Note: the PDK is modified. The flow below ran on ASAP7 with modified .lib files, in which the cells' delays, pin capacitances and power were randomly rescaled. The results are therefore not those of the original ASAP7. The other PDK files (.lef, .gds, wire RC) are unchanged.

--- src/rtl/elastic_pkg.sv ---
// Shared constants and types for the elastic fork slice.
// Provides the default payload width and a count-width helper.
package elastic_pkg;

    localparam int DEFAULT_DATA_WIDTH = 32;

    typedef logic [DEFAULT_DATA_WIDTH-1:0] token_t;

    // Bits needed to hold a fill level of 0..depth inclusive.
    function automatic int count_width(input int depth);
        return $clog2(depth + 1);
    endfunction

endpackage

--- src/rtl/elastic_fifo.sv ---
// Single-clock FIFO used per output channel of the elastic fork.
// Registered outputs only; no fall-through from push to dout.
module elastic_fifo
    import elastic_pkg::*;
#(
    parameter int DATA_WIDTH = DEFAULT_DATA_WIDTH,
    parameter int DEPTH      = 2,
    localparam int CW        = count_width(DEPTH),
    localparam int PW        = $clog2(DEPTH)
) (
    input  logic                  clk,
    input  logic                  reset_n,
    input  logic                  push,
    input  logic                  pop,
    input  logic [DATA_WIDTH-1:0] din,
    output logic [DATA_WIDTH-1:0] dout,
    output logic                  full,
    output logic                  empty,
    output logic [CW-1:0]         count
);

    logic [DATA_WIDTH-1:0] mem_q [DEPTH];
    logic [DATA_WIDTH-1:0] mem_d [DEPTH];
    logic [PW-1:0]         wr_ptr_q;
    logic [PW-1:0]         wr_ptr_d;
    logic [PW-1:0]         rd_ptr_q;
    logic [PW-1:0]         rd_ptr_d;
    logic [CW-1:0]         count_q;
    logic [CW-1:0]         count_d;
    logic                  do_push;
    logic                  do_pop;

    assign full    = (count_q == CW'(DEPTH));
    assign empty   = (count_q == '0);
    assign do_push = push & ~full;
    assign do_pop  = pop & ~empty;
    assign dout    = mem_q[rd_ptr_q];
    assign count   = count_q;

    // DEPTH is a power of two, so pointer increments wrap for free.
    always_comb begin
        mem_d    = mem_q;
        wr_ptr_d = wr_ptr_q;
        rd_ptr_d = rd_ptr_q;
        count_d  = count_q;
        if (do_push) begin
            mem_d[wr_ptr_q] = din;
            wr_ptr_d        = wr_ptr_q + PW'(1);
        end
        if (do_pop) begin
            rd_ptr_d = rd_ptr_q + PW'(1);
        end
        unique case ({do_push, do_pop})
            2'b10:   count_d = count_q + CW'(1);
            2'b01:   count_d = count_q - CW'(1);
            default: count_d = count_q;
        endcase
    end

    always_ff @(posedge clk) begin
        mem_q <= mem_d;
    end

    always_ff @(posedge clk or negedge reset_n) begin
        if (!reset_n) begin
            wr_ptr_q <= '0;
            rd_ptr_q <= '0;
            count_q  <= '0;
        end else begin
            wr_ptr_q <= wr_ptr_d;
            rd_ptr_q <= rd_ptr_d;
            count_q  <= count_d;
        end
    end

endmodule

--- src/rtl/elastic_buffered_fork.sv ---
// Elastic fork: broadcasts each accepted token into per-channel FIFOs.
// Backpressure depends only on FIFO state, never on stop_output.
module elastic_buffered_fork
    import elastic_pkg::*;
#(
    parameter int DATA_WIDTH = DEFAULT_DATA_WIDTH,
    parameter int OUT_NUM    = 4,
    parameter int DEPTH      = 2,
    localparam int CW        = count_width(DEPTH)
) (
    input  logic                          clk,
    input  logic                          reset_n,
    input  logic [DATA_WIDTH-1:0]         input_data,
    input  logic                          valid_input,
    output logic                          stop_input,
    output logic [OUT_NUM*DATA_WIDTH-1:0] output_data,
    output logic [OUT_NUM-1:0]            valid_output,
    input  logic [OUT_NUM-1:0]            stop_output,
    input  logic [OUT_NUM-1:0]            available_output,
    output logic                          switch_context,
    output logic [OUT_NUM*CW-1:0]         occupancy
);

    logic [OUT_NUM-1:0] full;
    logic [OUT_NUM-1:0] empty;
    logic [OUT_NUM-1:0] push;
    logic [OUT_NUM-1:0] pop;
    logic               accept;

    assign stop_input     = |(available_output & full);
    assign accept         = valid_input & ~stop_input;
    assign valid_output   = ~empty;
    assign switch_context = (&empty) & ~valid_input;

    // Disabled channels still drain; the enable gates writes only.
    for (genvar i = 0; i < OUT_NUM; i++) begin : g_ch
        assign push[i] = accept & available_output[i];
        assign pop[i]  = ~empty[i] & ~stop_output[i];

        elastic_fifo #(
            .DATA_WIDTH (DATA_WIDTH),
            .DEPTH      (DEPTH)
        ) u_fifo (
            .clk     (clk),
            .reset_n (reset_n),
            .push    (push[i]),
            .pop     (pop[i]),
            .din     (input_data),
            .dout    (output_data[i*DATA_WIDTH +: DATA_WIDTH]),
            .full    (full[i]),
            .empty   (empty[i]),
            .count   (occupancy[i*CW +: CW])
        );
    end

endmodule

--- config.mk ---
export PLATFORM = asap7
export DESIGN_NAME = elastic_buffered_fork
export DESIGN_NICKNAME = d
export VERILOG_FILES = /design/src/rtl/elastic_pkg.sv /design/src/rtl/elastic_fifo.sv /design/src/rtl/elastic_buffered_fork.sv
export SDC_FILE = /design/constraint.sdc
export NUM_CORES = 1
export LEC_CHECK = 0
export ABC_AREA = 0
export BUFFER_PORTS_ARGS = -buffer_cell BUFx4_ASAP7_75t_R
export CORE_MARGIN = 1.2
export CORE_UTILIZATION = 45
export CORNER = WC
export DETAILED_ROUTE_END_ITERATION = 12
export GPL_ROUTABILITY_DRIVEN = 0
export GPL_TIMING_DRIVEN = 1
export PLACE_DENSITY = 0.66
export SLEW_MARGIN = 20
export SYNTH_ARGS = -nofsm -noshare
export SYNTH_HDL_FRONTEND = slang
export SYNTH_SLANG_ARGS = --single-unit
export WC_NLDM_LIB_FILES = /design/modified/asap7sc7p5t_AO_RVT_SS_nldm_211120.lib /design/modified/asap7sc7p5t_INVBUF_RVT_SS_nldm_220122.lib /design/modified/asap7sc7p5t_OA_RVT_SS_nldm_211120.lib /design/modified/asap7sc7p5t_SIMPLE_RVT_SS_nldm_211120.lib /design/modified/asap7sc7p5t_SEQ_RVT_SS_nldm_220123.lib
--- constraint.sdc ---
# times in ps, capacitances in fF
create_clock -name clk -period 865 [get_ports clk]
set_input_delay 0 -clock clk [delete_from_list [all_inputs] [get_ports clk]]
set_output_delay 0 -clock clk [all_outputs]
set_load 10 [all_outputs]
--- asap7_excerpts/config.mk ---
# Some lines of asap7/config.mk
# The design's config.mk overrides what is set with ?=.
export DONT_USE_CELLS          = *x1p*_ASAP7* *xp*_ASAP7*
export DONT_USE_CELLS          += SDF* ICG*
export IO_PLACER_H             ?= M4
export IO_PLACER_V             ?= M5
export PLACE_DENSITY ?= 0.60
export MIN_ROUTING_LAYER       ?= M2
export MIN_CLK_ROUTING_LAYER   ?= M4
export MAX_ROUTING_LAYER       ?= M7
--- asap7_excerpts/tech.lef ---
# Some lines of asap7/lef/asap7_tech_1x_201209.lef
LAYER M1
  TYPE ROUTING ;
  DIRECTION VERTICAL ;
  PITCH 0.036 ;
  WIDTH 0.018 ;
END M1
LAYER M2
  TYPE ROUTING ;
  DIRECTION HORIZONTAL ;
  WIDTH 0.018 ;
  PITCH 0.045 0.036 ;
END M2
LAYER M3
  TYPE ROUTING ;
  DIRECTION VERTICAL ;
  PITCH 0.036 ;
  WIDTH 0.018 ;
END M3
LAYER M4
  TYPE ROUTING ;
  DIRECTION HORIZONTAL ;
  PITCH 0.048 ;
  WIDTH 0.024 ;
END M4
LAYER M5
  TYPE ROUTING ;
  DIRECTION VERTICAL ;
  PITCH 0.048 ;
  WIDTH 0.024 ;
END M5
LAYER M6
  TYPE ROUTING ;
  DIRECTION HORIZONTAL ;
  PITCH 0.064 ;
  WIDTH 0.032 ;
END M6
LAYER M7
  TYPE ROUTING ;
  DIRECTION VERTICAL ;
  PITCH 0.064 ;
  WIDTH 0.032 ;
  TYPE ROUTING ;
  DIRECTION VERTICAL ;
END M7
# Some lines of asap7/lef/asap7sc7p5t_28_R_1x_220121a.lef
SITE asap7sc7p5t
  CLASS CORE ;
  SIZE 0.054 BY 0.270 ;
END asap7sc7p5t
--- asap7_excerpts/setRC.tcl ---
# Some lines of asap7/setRC.tcl
# Resistance in kohm and capacitance in fF, per um of wire. Final timing uses extracted values instead.
set_layer_rc -layer M2 -resistance 4.62311E-02 -capacitance 1.84542E-01
set_layer_rc -layer M3 -resistance 3.63251E-02 -capacitance 1.53955E-01
set_layer_rc -layer M4 -resistance 2.03083E-02 -capacitance 1.89434E-01
set_layer_rc -layer M5 -resistance 1.93005E-02 -capacitance 1.71593E-01
set_layer_rc -layer M6 -resistance 1.18619E-02 -capacitance 1.76146E-01
set_layer_rc -layer M7 -resistance 1.25311E-02 -capacitance 1.47030E-01
set_wire_rc -signal -resistance 3.23151E-02 -capacitance 1.73323E-01
set_wire_rc -clock -resistance 5.13971E-02 -capacitance 1.44549E-01
--- asap7_excerpts/modified/cells.lib ---
/* modified .lib (not the original values) */
/* Excerpt of the modified library that the flow read. It holds, for a selection of cell families,
   the type with the most instances after synthesis of the first run. Some cells of the worst setup
   path after layout of the first run are included. Delay tables are given for some arcs of that
   path, cut to the rows and columns near its slews and loads. Of an arc's conditions, only those
   that set its delay on the path are kept. The other tables are samples, cut to their first index
   points. Units and nominal conditions, the same in each file, are given once. Everything else is
   left out. */
/* /design/modified/asap7sc7p5t_AO_RVT_SS_nldm_211120.lib (modified) */
library (asap7sc7p5t_AO_RVT_SS_nldm_211120) {
  delay_model : table_lookup;
  capacitive_load_unit (1,ff);
  leakage_power_unit : "1pW";
  time_unit : "1ps";
  voltage_unit : "1V";
  nom_voltage : 0.63;
  lu_table_template (delay_template_7x7_x1) {
    variable_1 : input_net_transition;
    variable_2 : total_output_net_capacitance;
  }
  cell (AO21x1_ASAP7_75t_R) {
    area : 0.08748;
    leakage_power () {
      value : 2473.13;
    }
    pin (Y) {
      direction : output;
      function : "(A1 * A2) + (B)";
    }
    pin (A1) {
      direction : input;
      capacitance : 0.596827;
    }
    pin (A2) {
      direction : input;
      capacitance : 0.612772;
    }
    pin (B) {
      direction : input;
      capacitance : 0.613804;
    }
  }
  cell (AO33x2_ASAP7_75t_R) {
    area : 0.1458;
    pin (Y) {
      direction : output;
      function : "(A1 * A2 * A3) + (B1 * B2 * B3)";
      timing () {
        related_pin : "B2";
        timing_sense : positive_unate;
        timing_type : combinational;
        when : "(A1 * A2 * !A3 * B1 * B3)";
        cell_fall (delay_template_7x7_x1) {
          index_1 ("40, 80");
          index_2 ("5.76, 11.52");
          values ( \
            "138.24, 165.337", \
            "159.142, 186.064" \
          );
        }
      }
    }
    pin (A1) {
      direction : input;
      capacitance : 0.530303;
    }
    pin (A2) {
      direction : input;
      capacitance : 0.458286;
    }
    pin (A3) {
      direction : input;
      capacitance : 0.497379;
    }
    pin (B1) {
      direction : input;
      capacitance : 0.568574;
    }
    pin (B2) {
      direction : input;
      capacitance : 0.501577;
    }
    pin (B3) {
      direction : input;
      capacitance : 0.525634;
    }
  }
}
/* /design/modified/asap7sc7p5t_INVBUF_RVT_SS_nldm_220122.lib (modified) */
library (asap7sc7p5t_INVBUF_RVT_SS_nldm_211120) {
  lu_table_template (delay_template_7x7_x1) {
    variable_1 : input_net_transition;
    variable_2 : total_output_net_capacitance;
  }
  cell (BUFx2_ASAP7_75t_R) {
    area : 0.0729;
    leakage_power () {
      value : 2451.67;
    }
    pin (Y) {
      direction : output;
      function : "A";
      timing () {
        related_pin : "A";
        timing_sense : positive_unate;
        timing_type : combinational;
        cell_rise (delay_template_7x7_x1) {
          index_1 ("10, 20, 40");
          index_2 ("1.44, 2.88, 5.76");
          values ( \
            "31.039, 37.3182, 48.6004", \
            "35.2785, 41.5011, 52.9111", \
            "43.3084, 49.5552, 60.9758" \
          );
        }
      }
    }
    pin (A) {
      direction : input;
      capacitance : 0.52676;
    }
  }
  cell (INVx1_ASAP7_75t_R) {
    area : 0.04374;
    leakage_power () {
      value : 1972.97;
    }
    pin (Y) {
      direction : output;
      function : "!A";
    }
    pin (A) {
      direction : input;
      capacitance : 0.555615;
    }
  }
  cell (INVx3_ASAP7_75t_R) {
    area : 0.0729;
    pin (Y) {
      direction : output;
      function : "!A";
      timing () {
        related_pin : "A";
        timing_sense : negative_unate;
        timing_type : combinational;
        cell_fall (delay_template_7x7_x1) {
          index_1 ("80, 160");
          index_2 ("1.44, 2.88, 5.76");
          values ( \
            "34.187, 44.958, 61.5834", \
            "45.9108, 60.9283, 84.2149" \
          );
        }
      }
    }
    pin (A) {
      direction : input;
      capacitance : 1.57648;
    }
  }
}
/* /design/modified/asap7sc7p5t_OA_RVT_SS_nldm_211120.lib (modified) */
library (asap7sc7p5t_OA_RVT_SS_nldm_211120) {
  lu_table_template (delay_template_7x7_x1) {
    variable_1 : input_net_transition;
    variable_2 : total_output_net_capacitance;
  }
  power_lut_template (power_template_7x7_x1) {
    variable_1 : input_transition_time;
    variable_2 : total_output_net_capacitance;
  }
  cell (OA21x2_ASAP7_75t_R) {
    area : 0.10206;
    leakage_power () {
      value : 6363.98;
    }
    pin (Y) {
      direction : output;
      function : "(A1 * B) + (A2 * B)";
      timing () {
        related_pin : "B";
        timing_sense : positive_unate;
        timing_type : combinational;
        when : "(A1 * !A2)";
        cell_rise (delay_template_7x7_x1) {
          index_1 ("40, 80");
          index_2 ("1.44, 2.88, 5.76");
          values ( \
            "60.6831, 69.4266, 84.7261", \
            "73.1468, 82.1452, 97.7267" \
          );
        }
      }
      internal_power () {
        related_pin : "B";
        when : "(!A1 * A2)";
        rise_power (power_template_7x7_x1) {
          index_1 ("5, 10");
          index_2 ("1.44, 2.88, 5.76");
          values ( \
            "0.144537, 0.150886, 0.156802", \
            "0.142514, 0.14864, 0.154658" \
          );
        }
      }
    }
    pin (A1) {
      direction : input;
      capacitance : 0.425794;
    }
    pin (A2) {
      direction : input;
      capacitance : 0.450627;
    }
    pin (B) {
      direction : input;
      capacitance : 0.441235;
    }
  }
}
/* /design/modified/asap7sc7p5t_SIMPLE_RVT_SS_nldm_211120.lib (modified) */
library (asap7sc7p5t_SIMPLE_RVT_SS_nldm_211120) {
  lu_table_template (delay_template_7x7_x1) {
    variable_1 : input_net_transition;
    variable_2 : total_output_net_capacitance;
  }
  power_lut_template (power_template_7x7_x1) {
    variable_1 : input_transition_time;
    variable_2 : total_output_net_capacitance;
  }
  cell (AND2x2_ASAP7_75t_R) {
    area : 0.08748;
    leakage_power () {
      value : 3365.11;
    }
    pin (Y) {
      direction : output;
      function : "(A * B)";
      timing () {
        related_pin : "A";
        timing_sense : positive_unate;
        timing_type : combinational;
        cell_rise (delay_template_7x7_x1) {
          index_1 ("5, 10, 20");
          index_2 ("1.44, 2.88, 5.76");
          values ( \
            "35.1312, 42.1754, 54.5823", \
            "36.9015, 43.9423, 56.3579", \
            "40.1538, 47.1726, 59.5844" \
          );
        }
      }
    }
    pin (A) {
      direction : input;
      capacitance : 0.384847;
    }
    pin (B) {
      direction : input;
      capacitance : 0.421734;
    }
  }
  cell (NAND2x1_ASAP7_75t_R) {
    area : 0.08748;
    leakage_power () {
      value : 2151.99;
    }
    pin (Y) {
      direction : output;
      function : "(!A) + (!B)";
      timing () {
        related_pin : "B";
        timing_sense : negative_unate;
        timing_type : combinational;
        cell_rise (delay_template_7x7_x1) {
          index_1 ("160, 320");
          index_2 ("0.72, 1.44");
          values ( \
            "50.3517, 64.7524", \
            "68.9248, 87.8165" \
          );
        }
      }
      internal_power () {
        related_pin : "B";
        rise_power (power_template_7x7_x1) {
          index_1 ("5, 10, 20");
          index_2 ("0.72, 1.44, 2.88");
          values ( \
            "0.297281, 0.30658, 0.313344", \
            "0.285072, 0.296715, 0.304779", \
            "0.275591, 0.281871, 0.293628" \
          );
        }
      }
    }
    pin (A) {
      direction : input;
      capacitance : 1.02664;
    }
    pin (B) {
      direction : input;
      capacitance : 1.02613;
    }
  }
  cell (NOR2x1_ASAP7_75t_R) {
    area : 0.08748;
    leakage_power () {
      value : 3029.67;
    }
    pin (Y) {
      direction : output;
      function : "(!A * !B)";
      timing () {
        related_pin : "A";
        timing_sense : negative_unate;
        timing_type : combinational;
        cell_rise (delay_template_7x7_x1) {
          index_1 ("5, 10");
          index_2 ("0.72, 1.44, 2.88");
          values ( \
            "15.897, 21.1981, 31.6846", \
            "17.7576, 23.098, 33.6276" \
          );
        }
      }
    }
    pin (A) {
      direction : input;
      capacitance : 0.864989;
    }
    pin (B) {
      direction : input;
      capacitance : 0.879202;
    }
  }
  cell (OR5x1_ASAP7_75t_R) {
    area : 0.11664;
    leakage_power () {
      value : 1929.24;
    }
    pin (Y) {
      direction : output;
      function : "(A) + (B) + (C) + (D) + (E)";
      timing () {
        related_pin : "E";
        timing_sense : positive_unate;
        timing_type : combinational;
        cell_fall (delay_template_7x7_x1) {
          index_1 ("80, 160");
          index_2 ("0.72, 1.44, 2.88");
          values ( \
            "127.877, 138.877, 156.285", \
            "137.47, 149.007, 167.042" \
          );
        }
      }
    }
    pin (A) {
      direction : input;
      capacitance : 0.42026;
    }
    pin (B) {
      direction : input;
      capacitance : 0.378223;
    }
    pin (C) {
      direction : input;
      capacitance : 0.376879;
    }
    pin (D) {
      direction : input;
      capacitance : 0.377992;
    }
    pin (E) {
      direction : input;
      capacitance : 0.410353;
    }
  }
  cell (TIEHIx1_ASAP7_75t_R) {
    area : 0.04374;
    leakage_power () {
      value : 2.26833;
    }
    pin (H) {
      direction : output;
      function : "1";
    }
  }
  cell (XNOR2x2_ASAP7_75t_R) {
    area : 0.16038;
    leakage_power () {
      value : 8790.29;
    }
    pin (Y) {
      direction : output;
      function : "(A * B) + (!A * !B)";
      timing () {
        related_pin : "A";
        timing_sense : positive_unate;
        timing_type : combinational;
        when : "B";
        cell_rise (delay_template_7x7_x1) {
          index_1 ("5, 10");
          index_2 ("1.44, 2.88, 5.76");
          values ( \
            "48.0166, 56.8781, 72.1892", \
            "50.0093, 58.8739, 74.1865" \
          );
        }
      }
    }
    pin (A) {
      direction : input;
      capacitance : 1.0285;
    }
    pin (B) {
      direction : input;
      capacitance : 0.979022;
    }
  }
}
/* /design/modified/asap7sc7p5t_SEQ_RVT_SS_nldm_220123.lib (modified) */
library (asap7sc7p5t_SEQ_RVT_SS_nldm_220123) {
  lu_table_template (delay_template_7x7) {
    variable_1 : input_net_transition;
    variable_2 : total_output_net_capacitance;
  }
  power_lut_template (passive_power_template_7x1) {
    variable_1 : input_transition_time;
  }
  cell (DFFASRHQNx1_ASAP7_75t_R) {
    area : 0.37908;
    pin (QN) {
      direction : output;
      function : "IQN";
      timing () {
        related_pin : "CLK";
        timing_sense : non_unate;
        timing_type : rising_edge;
        cell_rise (delay_template_7x7) {
          index_1 ("20, 40");
          index_2 ("0.72, 1.44, 2.88, 5.76");
          values ( \
            "140.89, 155.077, 178.533, 217.359", \
            "152.97, 167.121, 190.572, 229.412" \
          );
        }
      }
    }
    pin (CLK) {
      direction : input;
      capacitance : 0.520778;
    }
    pin (D) {
      direction : input;
      capacitance : 0.633373;
    }
    pin (RESETN) {
      direction : input;
      capacitance : 0.84483;
    }
    pin (SETN) {
      direction : input;
      capacitance : 1.23169;
    }
    ff (IQN,IQNN) {
      clear : "!SETN";
      clocked_on : "CLK";
      next_state : "!D";
      preset : "!RESETN";
    }
  }
  cell (DFFHQNx1_ASAP7_75t_R) {
    area : 0.2916;
    leakage_power () {
      value : 4690.88;
    }
    pin (QN) {
      direction : output;
      function : "IQN";
    }
    pin (CLK) {
      direction : input;
      capacitance : 0.535966;
      internal_power () {
        when : "(!D * !QN)";
        fall_power (passive_power_template_7x1) {
          index_1 ("5, 10, 20");
          values ( \
            "0.586693, 0.583959, 0.578633" \
          );
        }
      }
    }
    pin (D) {
      direction : input;
      capacitance : 0.629671;
    }
    ff (IQN,IQNN) {
      clocked_on : "CLK";
      next_state : "!D";
    }
  }
}
The following results are with the modified .lib, not the original.
======== Use of the excerpt's cells after synthesis of the first run ========
instances and area
  cell type         number  area (sq um)
  NAND2x1           389     34.030
  OA21x2            387     39.497
  DFFHQNx1          256     74.650
  INVx1             144     6.299
  BUFx2             54      3.937
  DFFASRHQNx1       16      6.065
  XNOR2x2           7       1.123
  OR5x1             6       0.700
  AO21x1            6       0.525
  NOR2x1            6       0.525
  AND2x2            5       0.437
  AO33x2            2       0.292
  INVx3             2       0.146
  TIEHIx1           1       0.044
  other types (15)  64      7.698
  all cells         1345    175.966

======== Worst setup path after layout of the first run, arc by arc ========
With extracted wires. A load is pins plus wire; the timer also models wire resistance, so a delay can differ from the table's value at that load.
launch
  path type ............................... reg-to-reg
  launch clock arrival .................... 167.7 ps
arcs
  cell type    pins       edges         input wire delay (ps)  input slew (ps)  output load (fF)  cell delay (ps)  arrival at the output (ps)
  DFFASRHQNx1  CLK to QN  rise to rise  0.0                    27.1             2.28              172.9            340.6
  INVx3        A to Y     rise to fall  0.3                    94.3             2.15              41.9             382.8
  AO33x2       B2 to Y    fall to fall  0.1                    46.7             6.45              144.5            527.5
  OR5x1        E to Y     fall to fall  0.8                    81.8             0.65              127.0            655.3
  BUFx5        A to Y     fall to fall  0.0                    41.5             57.50             109.2            764.6
  NAND2x1      B to Y     fall to rise  30.8                   189.1            0.49              48.9             844.2
  OA21x2       B to Y     rise to rise  0.0                    57.5             0.60              61.0             905.2
  BUFx2        A to Y     rise to rise  0.0                    32.6             0.70              37.1             942.4
end of the path
  arrival time ............................ 942.4 ps
  required time ........................... 998.7 ps
  slack ................................... 56.3 ps

The following results are with the modified .lib, not the original.
==> results of run 1 <==
==> worst paths after layout <==
| path | from | end | cells past startpoint |
|---|---|---|---|
| max in group asynchronous | reset_n | g_ch[0].u_fifo.wr_ptr_q | 8 |
| max reg2reg | g_ch[1].u_fifo.count[1] | g_ch[2].u_fifo.mem_q[52] | 7 |
| min | input_data[8] | g_ch[1].u_fifo.mem_q[40] | 5 |
| max | g_ch[1].u_fifo.count[1] | g_ch[2].u_fifo.mem_q[52] | 7 |
| min reg2reg | g_ch[2].u_fifo.mem_q[30] | g_ch[2].u_fifo.mem_q[30] | 2 |
| min in group asynchronous | reset_n | g_ch[2].u_fifo.count[1] | 8 |
==> cells in the final DEF, fill, tap and decap left out, types with 5 or more instances in the layout <==
cell | synthesis | layout
AND2x2 | 5 | 5
AO21x1 | 6 | 6
BUFx2 | 54 | 202
BUFx4 | 0 | 201
BUFx6f | 24 | 8
BUFx8 | 0 | 34
DFFASRHQNx1 | 16 | 16
DFFHQNx1 | 256 | 256
INVx1 | 144 | 145
INVx2 | 2 | 10
NAND2x1 | 389 | 389
NOR2x1 | 6 | 6
OA21x2 | 387 | 387
OR3x1 | 5 | 5
OR4x1 | 5 | 5
OR5x1 | 6 | 6
TIEHIx1 | 1 | 16
XNOR2x2 | 7 | 7
==> flip-flops by register name (all words and copies together), names as in the netlist <==
name,cells
g_ch.u_fifo.count,8
g_ch.u_fifo.mem_q,256
g_ch.u_fifo.rd_ptr_q,4
g_ch.u_fifo.wr_ptr_q,4
==> synthesized netlist by cell type <==
cell / number / share of area [%]
OR5x1: 6 / 0.40
OR2x2: 1 / 0.050
AND5x1: 2 / 0.13
OA211x2: 1 / 0.066
NAND2x1: 389 / 19
XNOR2x2: 7 / 0.64
AO33x2: 2 / 0.17
XOR2x2: 4 / 0.36
AO32x1: 2 / 0.13
OR4x1: 5 / 0.29
NOR3x1: 1 / 0.091
BUFx6f: 24 / 2.0
AND3x1: 2 / 0.099
INVx3: 2 / 0.083
OAI21x1: 1 / 0.066
AO221x1: 2 / 0.17
BUFx3: 10 / 0.50
DFFHQNx1: 256 / 42
INVx2: 2 / 0.066
AO21x1: 6 / 0.30
DFFASRHQNx1: 16 / 3.4
AND2x2: 5 / 0.25
BUFx2: 54 / 2.2
AND4x1: 2 / 0.12
NOR2x1: 6 / 0.30
OA21x2: 387 / 22
OR3x1: 5 / 0.25
TIEHIx1: 1 / 0.025
INVx1: 144 / 3.6
==> stage by stage <==
| step | setup slack [ps] | hold slack (ps) | total power [mW] |
|---|---|---|---|
| final | 56.3 | 11.8 | 2.46 |
| after global routing | 32.4 | 0.119 | 2.53 |
| after CTS | 68.5 | 0.247 | 2.46 |
| after detailed placement | 107 | 0.755 | 2.15 |
| after global placement | 114 | 0.510 | 2.15 |
| after floorplan | 1.72 | -49.2 | 1.89 |
==> power by group <==
group	switching [mW]	internal, mW	leakage, nW	total (mW)
clock network	0.118	0.169	216	0.287
registers	0.110	0.717	1300	0.828
logic	0.683	0.659	2910	1.34
==> final cells by class <==
cell class | count | area, um2 | area share, %
sequential | 272 | 80.7 | 37.2
clock inverter | 12 | 0.977 | 0.450
tie | 16 | 0.700 | 0.322
timing repair buffer | 401 | 35.7 | 16.4
clock buffer | 54 | 7.98 | 3.67
multi-input combinational | 836 | 80.3 | 37.0
inverter | 148 | 6.56 | 3.02
tap | 144 | 4.20 | 1.93
==> layer usage <==
metal  wire length [um]  up-vias
M1                    -     5003
M2                 1510     6575
M3                 1680      537
M4                  281      160
M5                  132        0
M6                    0        0
M7                    0        -
==> critical path: stages (launching register included) <==
cell and delay (ps):
DFFASRHQNx1 173, INVx3 42, AO33x2 145, OR5x1 127
BUFx5 109, NAND2x1 49, OA21x2 61, BUFx2 37
==> cells by family (layout without fill, tap and decap cells) <==
logic type	Yosys count	count (layout)	share of synthesized area [%]
compound gates	401	401	23.3
xor+xnor	11	11	1.00
buf+inv	236	615	8.45
flops	272	272	45.9
other cells	1	16	0.0249
simple gates	424	424	21.3
==> impl.org, run 1 <==
** GRT
- In this run the most used layer during global routing was M2.
- M4 global-route usage :: under 10%
- Largest net degree at the start of global routing :: 65
- M2 Track Usage GR :: a little over a fifth
- Summed over all layers, the global routing overflow is 0.
- The first global-routing pass estimated roughly 5700 um of wire.
- Across every metal layer, demand over resource in global routing totals 8.91%.
- Global routing consumed, on the M3 layer, 17.7% of the routing resources.
- The via count of the first global-routing pass came to 11,300.

** Power
- In this run the power density over the cells is ~11,000 mW/mm2.
- Leakage power :: about 4400 nW
- IR analysis of the VDD net gives a maximum drop of roughly 3.6 mV.

** Worst hold path
- Worst hold-check path type :: in -> reg

** Timing
- Worst-case clock skew :: approximately 11 ps
- Transition at the pin with the smallest max-transition slack :: between 200 and 250 ps
- Total count of hold-check failures in the final report :: 0
- Slew Limit Fails :: 0
- For this run, the top clock speed supported by timing is around 1200 MHz.
- In this run the tightest slew margin relative to its limit is 24.1%.
- Counting I/O delays and the setup requirement, the final critical path takes 809 ps.
- Dividing the final minimum period by the clock period gives around 93%.
- Setup TNS after final layout :: 0 ps
- RSZ-0062 raised after global routing :: no
- Setup-failing EPs final :: 0

** Synthesis
- Cell Area, Synth :: around 180 um2
- Instance count of the mapped netlist :: about 1,300
- Mean Syn Cell Area :: roughly 0.13 um2
- Counting flops and latches in the post-synthesis netlist gives 272.
- For this run, the number of Yosys warnings is 1.
- Register area share after synthesis :: a little under half
- In this run, distinct cell masters in the synthesized netlist total 29.

** Clock network
- The clock drives 272 sinks.
- The number of clock buffers added by TritonCTS is 37.
- Gates resized during post-CTS repair numbered 0.
- After clock tree synthesis, the clock-pin slew on the worst setup and hold paths is 28 ps.
- The tree is rooted in a BUFx4.
- H-tree depth :: 2
- Post-CTS repair timing setup buffer count :: 0
- The number of hold buffers added after CTS was ~170.
- TritonCTS built the clock tree.
- Clock latency on the worst-skew pair, taken at its later pin, is between 150 and 200 ps.
- No sink is reached through more buffers than the 3 on the longest clock path.

** Route
- Number of DRC markers in iteration 0 :: 190
- Summing over every cut layer, the via total after detailed routing is between 10,000 and 15,000.
- Vias per std cell :: approximately 6.5
- For this block, the routed nets add up to around 3600 um of wire.
- In this run the remaining antenna-violating nets after routing total 0.
- In the routed design, unresolved DRC markers number 0.
- The first detailed-routing pass took 3 iterations.
- Mean routed wirelength per cell :: roughly 1.9 um

** Floorplanning
- The floorplan step defined a die boundary enclosing between 400 and 500 um2.
- Starting utilization of the core area :: a little under half
- Die H :: about 22 um
- The region available for standard cell placement spans 383 um2.
- From left edge to right edge, the die measures between 20 and 25 um.
- The floorplan has 72 rows.
- In this run the count of I/O pins placed on the die edge is 185.

** Final layout
- After routing the design area is around 220 um2.
- Number of antenna cells inserted :: 0
- At the end of the flow the core is filled with cells to 56.7%.
- In the final design database the tool counted 1,755 nets.
- The filler cells instantiated in the layout total 2,020.
- Area overhead of the layout relative to synthesis :: 23.4%
- Final cell count without fillers :: approximately 1,900
- Share of final-layout standard cells stronger than drive strength 1 :: around 50%

** Setup path
- Type of the worst setup path :: reg -> reg
- Of all nets on the critical path, the largest fanout is 64.
- STA classifies the critical path startpoint as a flip-flop.
- Arrival time reported for the critical path endpoint :: about 940 ps
- Crit end category :: flip-flop
- Data on the critical path is required at its endpoint by roughly 1000 ps.
- The setup check on the worst reg-to-reg path leaves a slack of ~56 ps.

** Placement
- The HPWL after detailed placement is 2260 um.
- Port Buf Inserts :: approximately 180
- The placed instances occupy a cell area of 194 um2.
- Counting tap cells, the placed design contains a total of ~1,600 instances.

** Status
- Run status :: finished, final reports clean

** Run
- Max-capacitance violation count :: 0
Note: power is estimated with default switching activity, not from simulation.
==> inputs of run 2 (changes only) <==
Settings changed: CORE_UTILIZATION 45 to 33, PLACE_DENSITY 0.66 to not set.
The following results are with the modified .lib, not the original.
==> run 2 against run 1 <==
  * Critical path depth stayed put
  * Wire length is 6.5% higher
  * Hold slack worse by 5.3 ps
  * Count of clock-buffer cells in the layout is 30 lower
  * Largest cell class unchanged
  * Largest power group unchanged
  * Highest routed layer unchanged
==> impl.org, run 2 (same netlist as run 1, synthesis figures left out) <==
** Final layout
- Cell area after layout :: 213 um2 (-1.7%)
- The layout cell share with drive strength beyond 1 is 48.3% (-2.1 points).
- The number of flip-flops under the largest register name is 256 (unchanged).
- The net count of the finished layout came to 1,700 (-3.1%).
- The final standard cell utilization of the core came to 40.9% (-16 points).
- The register with the most flip-flops in the final layout is g_ch.u_fifo.mem_q.
- Number of antenna cells inserted :: 0 (unchanged)
- The final-layout fill cell count came to 2,586 (+28%).
- The top cell types in the final layout, fill and taps aside, are NAND2x1, OA21x2, DFFHQNx1, BUFx4, BUFx2.
- Area overhead of the layout relative to synthesis :: 21.3%
- The library cell used most frequently in the layout, excluding fill and tap cells, is NAND2x1.

** Route
- The final routed DRC violation total came to 0 (unchanged).
- The antenna violation net count after detailed routing was 0 (unchanged).
- The wire length reported by the detailed router came to 3840 um (+6.5%).
- The number of violations reported at the end of detailed-routing iteration 0 is 180 (-5.3%).
- Total number of vias :: 12,100 (-1.5%)
- Mean routed wirelength per cell :: 2.09 um (+9.2%)
- Vias per std cell :: 6.58 (+0.94%)
- Number of search-and-repair iterations in the first detailed-routing pass :: 3 (unchanged)

** Power
- The total power consumption of the routed design came to 2.44 mW (-0.72%).
- The worst voltage drop across the vdd grid came to 2.72 mV (-24%).
- The power density of the placed cells came to 11,400 mW/mm2 (+1.0%).
- The static power due to leakage is 4380 nW (-1.2%).

** Timing
- The measured slew at the worst slew-check pin came to 240 ps (-2.92 ps).
- Share of the clock period used by the worst path after layout :: 94.1% (+0.58 points)
- The count of final hold-check violations was 0 (unchanged).
- Worst slew margin relative to its limit :: 25.0% (+0.91 points)
- Slew Limit Fails :: 0 (unchanged)
- The maximum operating frequency is 1230 MHz (-0.62%).
- The final period demand of the worst path is 814 ps (+5.02 ps).
- Setup-failing EPs final :: 0 (unchanged)
- The worst-case clock skew is 15.8 ps (+4.56 ps).
- Setup TNS after final layout :: 0 ps (unchanged)
- Setup repair after global routing left no endpoint under its margin.

** Setup path
- Type of the worst setup path :: reg -> reg
- Arrival time reported for the critical path endpoint :: 930 ps (-13 ps)
- The worst endpoint required time was 981 ps (-18 ps).
- Crit end category :: flip-flop
- Maximum fanout count along the critical path :: 36 (-44%)
- The worst setup path is launched from a flip-flop.

** Status
- Run status :: finished, final reports clean

** Floorplanning
- The placeable core area was 522 um2 (+36%).
- Area enclosed by the die boundary :: 650 um2 (+32%)
- The floorplan die height was 25.5 um (+15%).
- Standard-cell rows :: 84 (+17%)
- Boundary Pins :: 185 (unchanged)
- The initial standard-cell utilization of the core came to 33.7% (-12 points).
- The horizontal extent of the die is 25.5 um (+15%).

** Placement
- Port Buf Inserts :: 184 (unchanged)
- The half-perimeter wire length after detailed placement is 2480 um (+9.8%).
- Placed cell areas :: 195 um2 (+0.45%)

** Clock network
- Clock Pin Slew Worst Setup and Hold Paths :: 28 ps (about the same)
- The post-cts sizing count is 0 (unchanged).
- The number of clock buffers inserted by TritonCTS was 18 (-51%).
- The clock sink count is 272 (unchanged).
- Worst-Skew Late Latency :: 154 ps (-14 ps)
- TritonCTS built the clock tree.
- The cell sitting at the root of the clock tree is a BUFx8.
- Maximum buffer depth of the clock tree :: 3 (unchanged)
- H-tree depth :: 1 (-1)

** GRT
- The wire length of the first global-routing pass was 5920 um (+3.7%).
- The via count of the first global-routing pass is 11,200 (-1.4%).
- The pin count of the biggest net entering global routing is 65 (unchanged).
- The combined global-route utilization of all metal layers came to 7.04% (-1.9 points).
- The total grt overflow is 0 (unchanged).

** Run
- Max-capacitance violation count :: 0 (unchanged)

** Worst hold path
- Worst hold-check path type :: in -> reg
-- run 2: changes by cell type in the layout (fill, tap and decap cells not counted), moves of 6 or more --
cell,delta
INVx2,-6
BUFx8,-31
BUFx2,-39
BUFx16f,+17
BUFx4,-13
-- run 2: repair_timing --
| action | in CTS | in global routing |
|---|---|---|
| endpoints found under the hold margin | 287 | 0 |
| setup buffers | 0 | 0 |
| hold buffers | 152 | 0 |
-- run 2: through the flow --
stage	hold WS, ps	setup WS (ps)	instances
final	6.47	51.3	1837
after global routing	3.07	23.7	1837
after CTS	0.292	55.6	1833
after detailed placement	1.50	92.4	1649
after global placement	1.32	100	1649
after floorplan	-49.2	1.72	1360
-- run 2: final timing paths --
kind | from | endpoint | slack, ps | cells after the start
min | stop_output[0] | g_ch[0].u_fifo.count[0] | 6 | 5
max in group asynchronous | reset_n | g_ch[3].u_fifo.count[1] | 783 | 7
max | g_ch[1].u_fifo.count[1] | g_ch[1].u_fifo.mem_q[14] | 51 | 7
min reg2reg | g_ch[1].u_fifo.mem_q[11] | g_ch[1].u_fifo.mem_q[11] | 165 | 2
min in group asynchronous | reset_n | g_ch[2].u_fifo.rd_ptr_q | 15 | 7
max reg2reg | g_ch[1].u_fifo.count[1] | g_ch[1].u_fifo.mem_q[14] | 51 | 7
-- run 2: critical path, stage by stage, from the launching register on --
cell and delay (ps):
DFFASRHQNx1 174, INVx3 41, AO33x2 146, OR5x1 140, BUFx3 98, NAND2x1 49, OA21x2 61, BUFx2 37
-- run 2: cell type report --
| type | count | area [um2] | share of cell area (%) |
|---|---|---|---|
| Clock buffer | 24 | 6.50 | 3.05 |
| Inverter | 148 | 6.56 | 3.07 |
| Timing Repair Buffer | 365 | 33.3 | 15.6 |
| Clock inverter | 8 | 0.525 | 0.246 |
| Tap cell | 168 | 4.90 | 2.29 |
| Multi-Input combinational cell | 836 | 80.3 | 37.6 |
| Sequential cell | 272 | 80.7 | 37.8 |
| Tie cell | 16 | 0.700 | 0.328 |
-- run 2: per-layer routing --
metal  GRT usage [%]  routed length (um)  vias to the layer above
M7                 0                   0                        -
M6                 0                   0                        0
M5              1.41                 114                        0
M4              2.23                 312                      125
M3              13.6                1740                      502
M2              17.1                1670                     6583
M1                 -                   -                     4878
-- run 2: report_power, final --
group | total, mW | internal [mW] | leakage (nW) | switching [mW]
clock network | 0.271 | 0.154 | 201 | 0.117
logic | 1.34 | 0.655 | 2880 | 0.685
registers | 0.828 | 0.717 | 1300 | 0.110
==> inputs of run 3 (changes only) <==
Settings changed: CORE_MARGIN 1.2 to not set.
Clock period 865 ps to 880 ps, I/O delays scaled along.
The following results are with the modified .lib, not the original.
==> run 3 against run 2 <==
  * Critical path depth stayed put
  * Flip-flop and latch count unchanged
  * Clock skew fell by 2.5 ps
  * Power down 1.7%
  * First-iteration DRC count decreased by 8.3%
  * Sequential power shrank 2%
  * Global-route usage is 0.081 points lower
  * Utilization shrank 0.23 points
  * Die area shrank 3.1%
  * Final cell count rose by 0.49%
  * Count of clock-buffer cells in the layout decreased by 3
  * Register-to-register slack better by 12 ps
  * Highest routed layer unchanged
==> impl.org, run 3 (same netlist as run 1, synthesis figures left out) <==
** Floorplanning
- Boundary Pins :: 185 (unchanged)
- The overall die area was 630 um2 (-3.1%).
- The floorplan die height is 25.1 um (-1.6%).
- Starting utilization of the core area :: 33.3% (-0.47 points)
- The placement row count came to 85 (+1.2%).
- Core Region :: 529 um2 (+1.4%)
- Die Width :: 25.1 um (-1.6%)

** Placement
- Dpl cells :: 1,651 (+0.12%)
- Detailed placement HPWL :: 2400 um (-3.5%)
- Placement Setup Slack :: 112 ps (+19.3 ps)
- Port Buf Inserts :: 184 (unchanged)

** GRT
- The M4 capacity usage during global routing was 1.97% (-0.26 points).
- The total grt overflow was 0 (unchanged).
- Largest net degree at the start of global routing :: 65 (unchanged)
- The via count of the first global-routing pass came to 11,000 (-2.0%).
- Global route hottest layer :: M2
- M3 demand-to-capacity share in global routing :: 13.6% (+0.015 points)
- The wire length of the first global-routing pass was 5760 um (-2.8%).
- M2 Track Usage GR :: 17.0% (-0.16 points)
- GRT Util Overall :: 6.96% (-0.081 points)

** Setup path
- The setup path with the least slack is of type reg -> reg.
- The number of buffers and inverters on the critical path is 3 (unchanged).
- Critical Path, Cell by Cell :: INVx3 > AO33x2 > OR5x1 > BUFx5 > NAND2x1 > OA21x2 > BUFx2
- STA classifies the critical path startpoint as a flip-flop.
- The data arrival at the endpoint of the critical path came to 929 ps (about the same).
- In this run the worst setup path begins at g_ch[3].u_fifo.count[1].
- The maximum fanout count along the critical path was 64 (+78%).
- Required time worst endpoint :: 992 ps (+11 ps)
- Slowest stage cell, crit path :: DFFASRHQNx1
- Grouping stages by cell kind, the critical path spends the most delay in compound AO/OA/AOI/OAI gates.
- Crit Reg-Reg Startpoint :: g_ch[3].u_fifo.count[1]
- Crit path largest cell delay :: 176 ps (+2 ps)
- Crit end category :: flip-flop

** Timing
- Worst slew margin relative to its limit :: 23.6% (-1.4 points)
- Setup repair after global routing left no endpoint under its margin.
- Total count of hold-check failures in the final report :: 0 (unchanged)
- Final worst-path setup slack :: 63.1 ps (+11.8 ps)
- Setup-failing EPs final :: 0 (unchanged)
- Worst-case clock skew :: 13.3 ps (-2.52 ps)
- The aggregate negative setup slack is 0 ps (unchanged).
- The final period demand of the worst path was 817 ps (+3.22 ps).
- The measured slew at the worst slew-check pin came to 244 ps (+4.50 ps).
- Slew Limit Fails :: 0 (unchanged)
- The maximum operating frequency is 1220 MHz (-0.39%).
- Share of the clock period used by the worst path after layout :: 92.8% (-1.2 points)

** Clock network
- The tree is rooted in a BUFx8.
- Hold bufs inserted after CTS :: 152 (unchanged)
- Cells resized by post-CTS repair :: 0 (unchanged)
- Maximum buffer depth of the clock tree :: 3 (unchanged)
- Post-CTS repair timing setup buffer count :: 0 (unchanged)
- The latest clock arrival within the worst-skew pair is 149 ps (-5 ps).
- Number of clock sinks :: 272 (unchanged)
- The clock-pin slew reported for the worst setup and hold paths after clock tree synthesis was 30 ps (+2 ps).
- Total clock buffers created by CTS :: 17 (-1)
- H-tree depth :: 1 (unchanged)
- CTS tree :: done

** Route
- Count of nets left with antenna violations after detail routing :: 0 (unchanged)
- The final routed DRC violation total came to 0 (unchanged).
- The number of violations reported at the end of detailed-routing iteration 0 was 165 (-8.3%).
- The wire length reported by the detailed router was 3720 um (-3.1%).
- The average via count per standard cell came to 6.48 (-1.5%).
- Total number of vias :: 12,000 (-0.98%)
- Number of search-and-repair iterations in the first detailed-routing pass :: 2 (-1)
- Mean routed wirelength per cell :: 2.01 um (-3.5%)

** Final layout
- Commonest non-fill, non-tap cell in the layout :: NAND2x1
- The layout cell share with drive strength beyond 1 came to 48.6% (+0.34 points).
- Number of antenna cells inserted :: 0 (unchanged)
- Register with the most flip-flops :: g_ch.u_fifo.mem_q
- The net count of the finished layout is 1,709 (+0.53%).
- The final cell count without fillers is 1,846 (+0.49%).
- Flip-flop count of the largest register, all copies and words added :: 256 (unchanged)
- In the layout the commonest cells are NAND2x1, OA21x2, DFFHQNx1, BUFx4, BUFx2.
- Relative to the synthesized area, the layout overhead comes to 22.4%.

** Power
- Largest voltage drop on the vdd net :: 2.38 mV (-12%)
- The static power due to leakage is 4430 nW (+1.3%).
- The power density of the placed cells is 11,100 mW/mm2 (-2.6%).

** Run
- Max-capacitance violation count :: 0 (unchanged)

** Status
- The flow ran to the end, and the final reports show no timing, DRC or antenna violations.

** Worst hold path
- In this run the most critical hold path is launched from stop_output[0].
- Worst hold-check path type :: in -> reg
run 3: cell types whose count changed in the layout (fill, tap and decap cells not counted), sizes merged:
cell     previous run  this run
BUF               389       396
CKINVDC             0         1
INV               156       155
run 3: worst reg2reg max path: stages, from the launching register on:
cell and delay [ps]:
DFFASRHQNx1 176, INVx3 40, AO33x2 147, OR5x1 126, BUFx5 112, NAND2x1 80, OA21x2 62, BUFx2 38
run 3: path summary, 6_finish.rpt:
path                                       endpoint  slack (ps)  depth (start not counted)
max                        g_ch[2].u_fifo.mem_q[46]          63                          7
max in group asynchronous   g_ch[0].u_fifo.wr_ptr_q         801                          7
min in group asynchronous   g_ch[1].u_fifo.count[1]          14                          7
max reg2reg                g_ch[2].u_fifo.mem_q[46]          63                          7
min                         g_ch[0].u_fifo.count[0]           9                          5
min reg2reg                g_ch[0].u_fifo.mem_q[18]         166                          2
run 3: routing by layer:
metal,share of wire (%),wire (um)
M7,0,0
M6,0,0
M5,2.4,91
M4,6.8,253
M3,46,1720
M2,44,1650
run 3: per-stage QoR:
step	utilization, %	hold WS [ps]	instance area [um2]	power, mW
final	40.7	8.57	215	2.40
after floorplan	-	-49.2	177	1.85
after global placement	36.7	1.61	194	2.11
after global routing	40.7	3.40	215	2.47
after detailed placement	36.7	1.57	194	2.12
after CTS	40.1	0.147	212	2.39
run 3: cell type report:
type / count / area, um2
well taps: 170 / 4.96
inverters: 148 / 6.56
tie cells: 16 / 0.700
repair buffers: 375 / 35.5
clock buffers: 21 / 5.63
flip-flops and latches: 272 / 80.7
clock inverters: 8 / 0.933
fillers: 2591 / 314
multi-input cells: 836 / 80.3
run 3: where the power goes:
| part | internal, mW | switching, mW |
|---|---|---|
| Combinational | 0.661 | 0.674 |
| Clock | 0.134 | 0.115 |
| Sequential | 0.704 | 0.107 |
| Total | 1.50 | 0.897 |
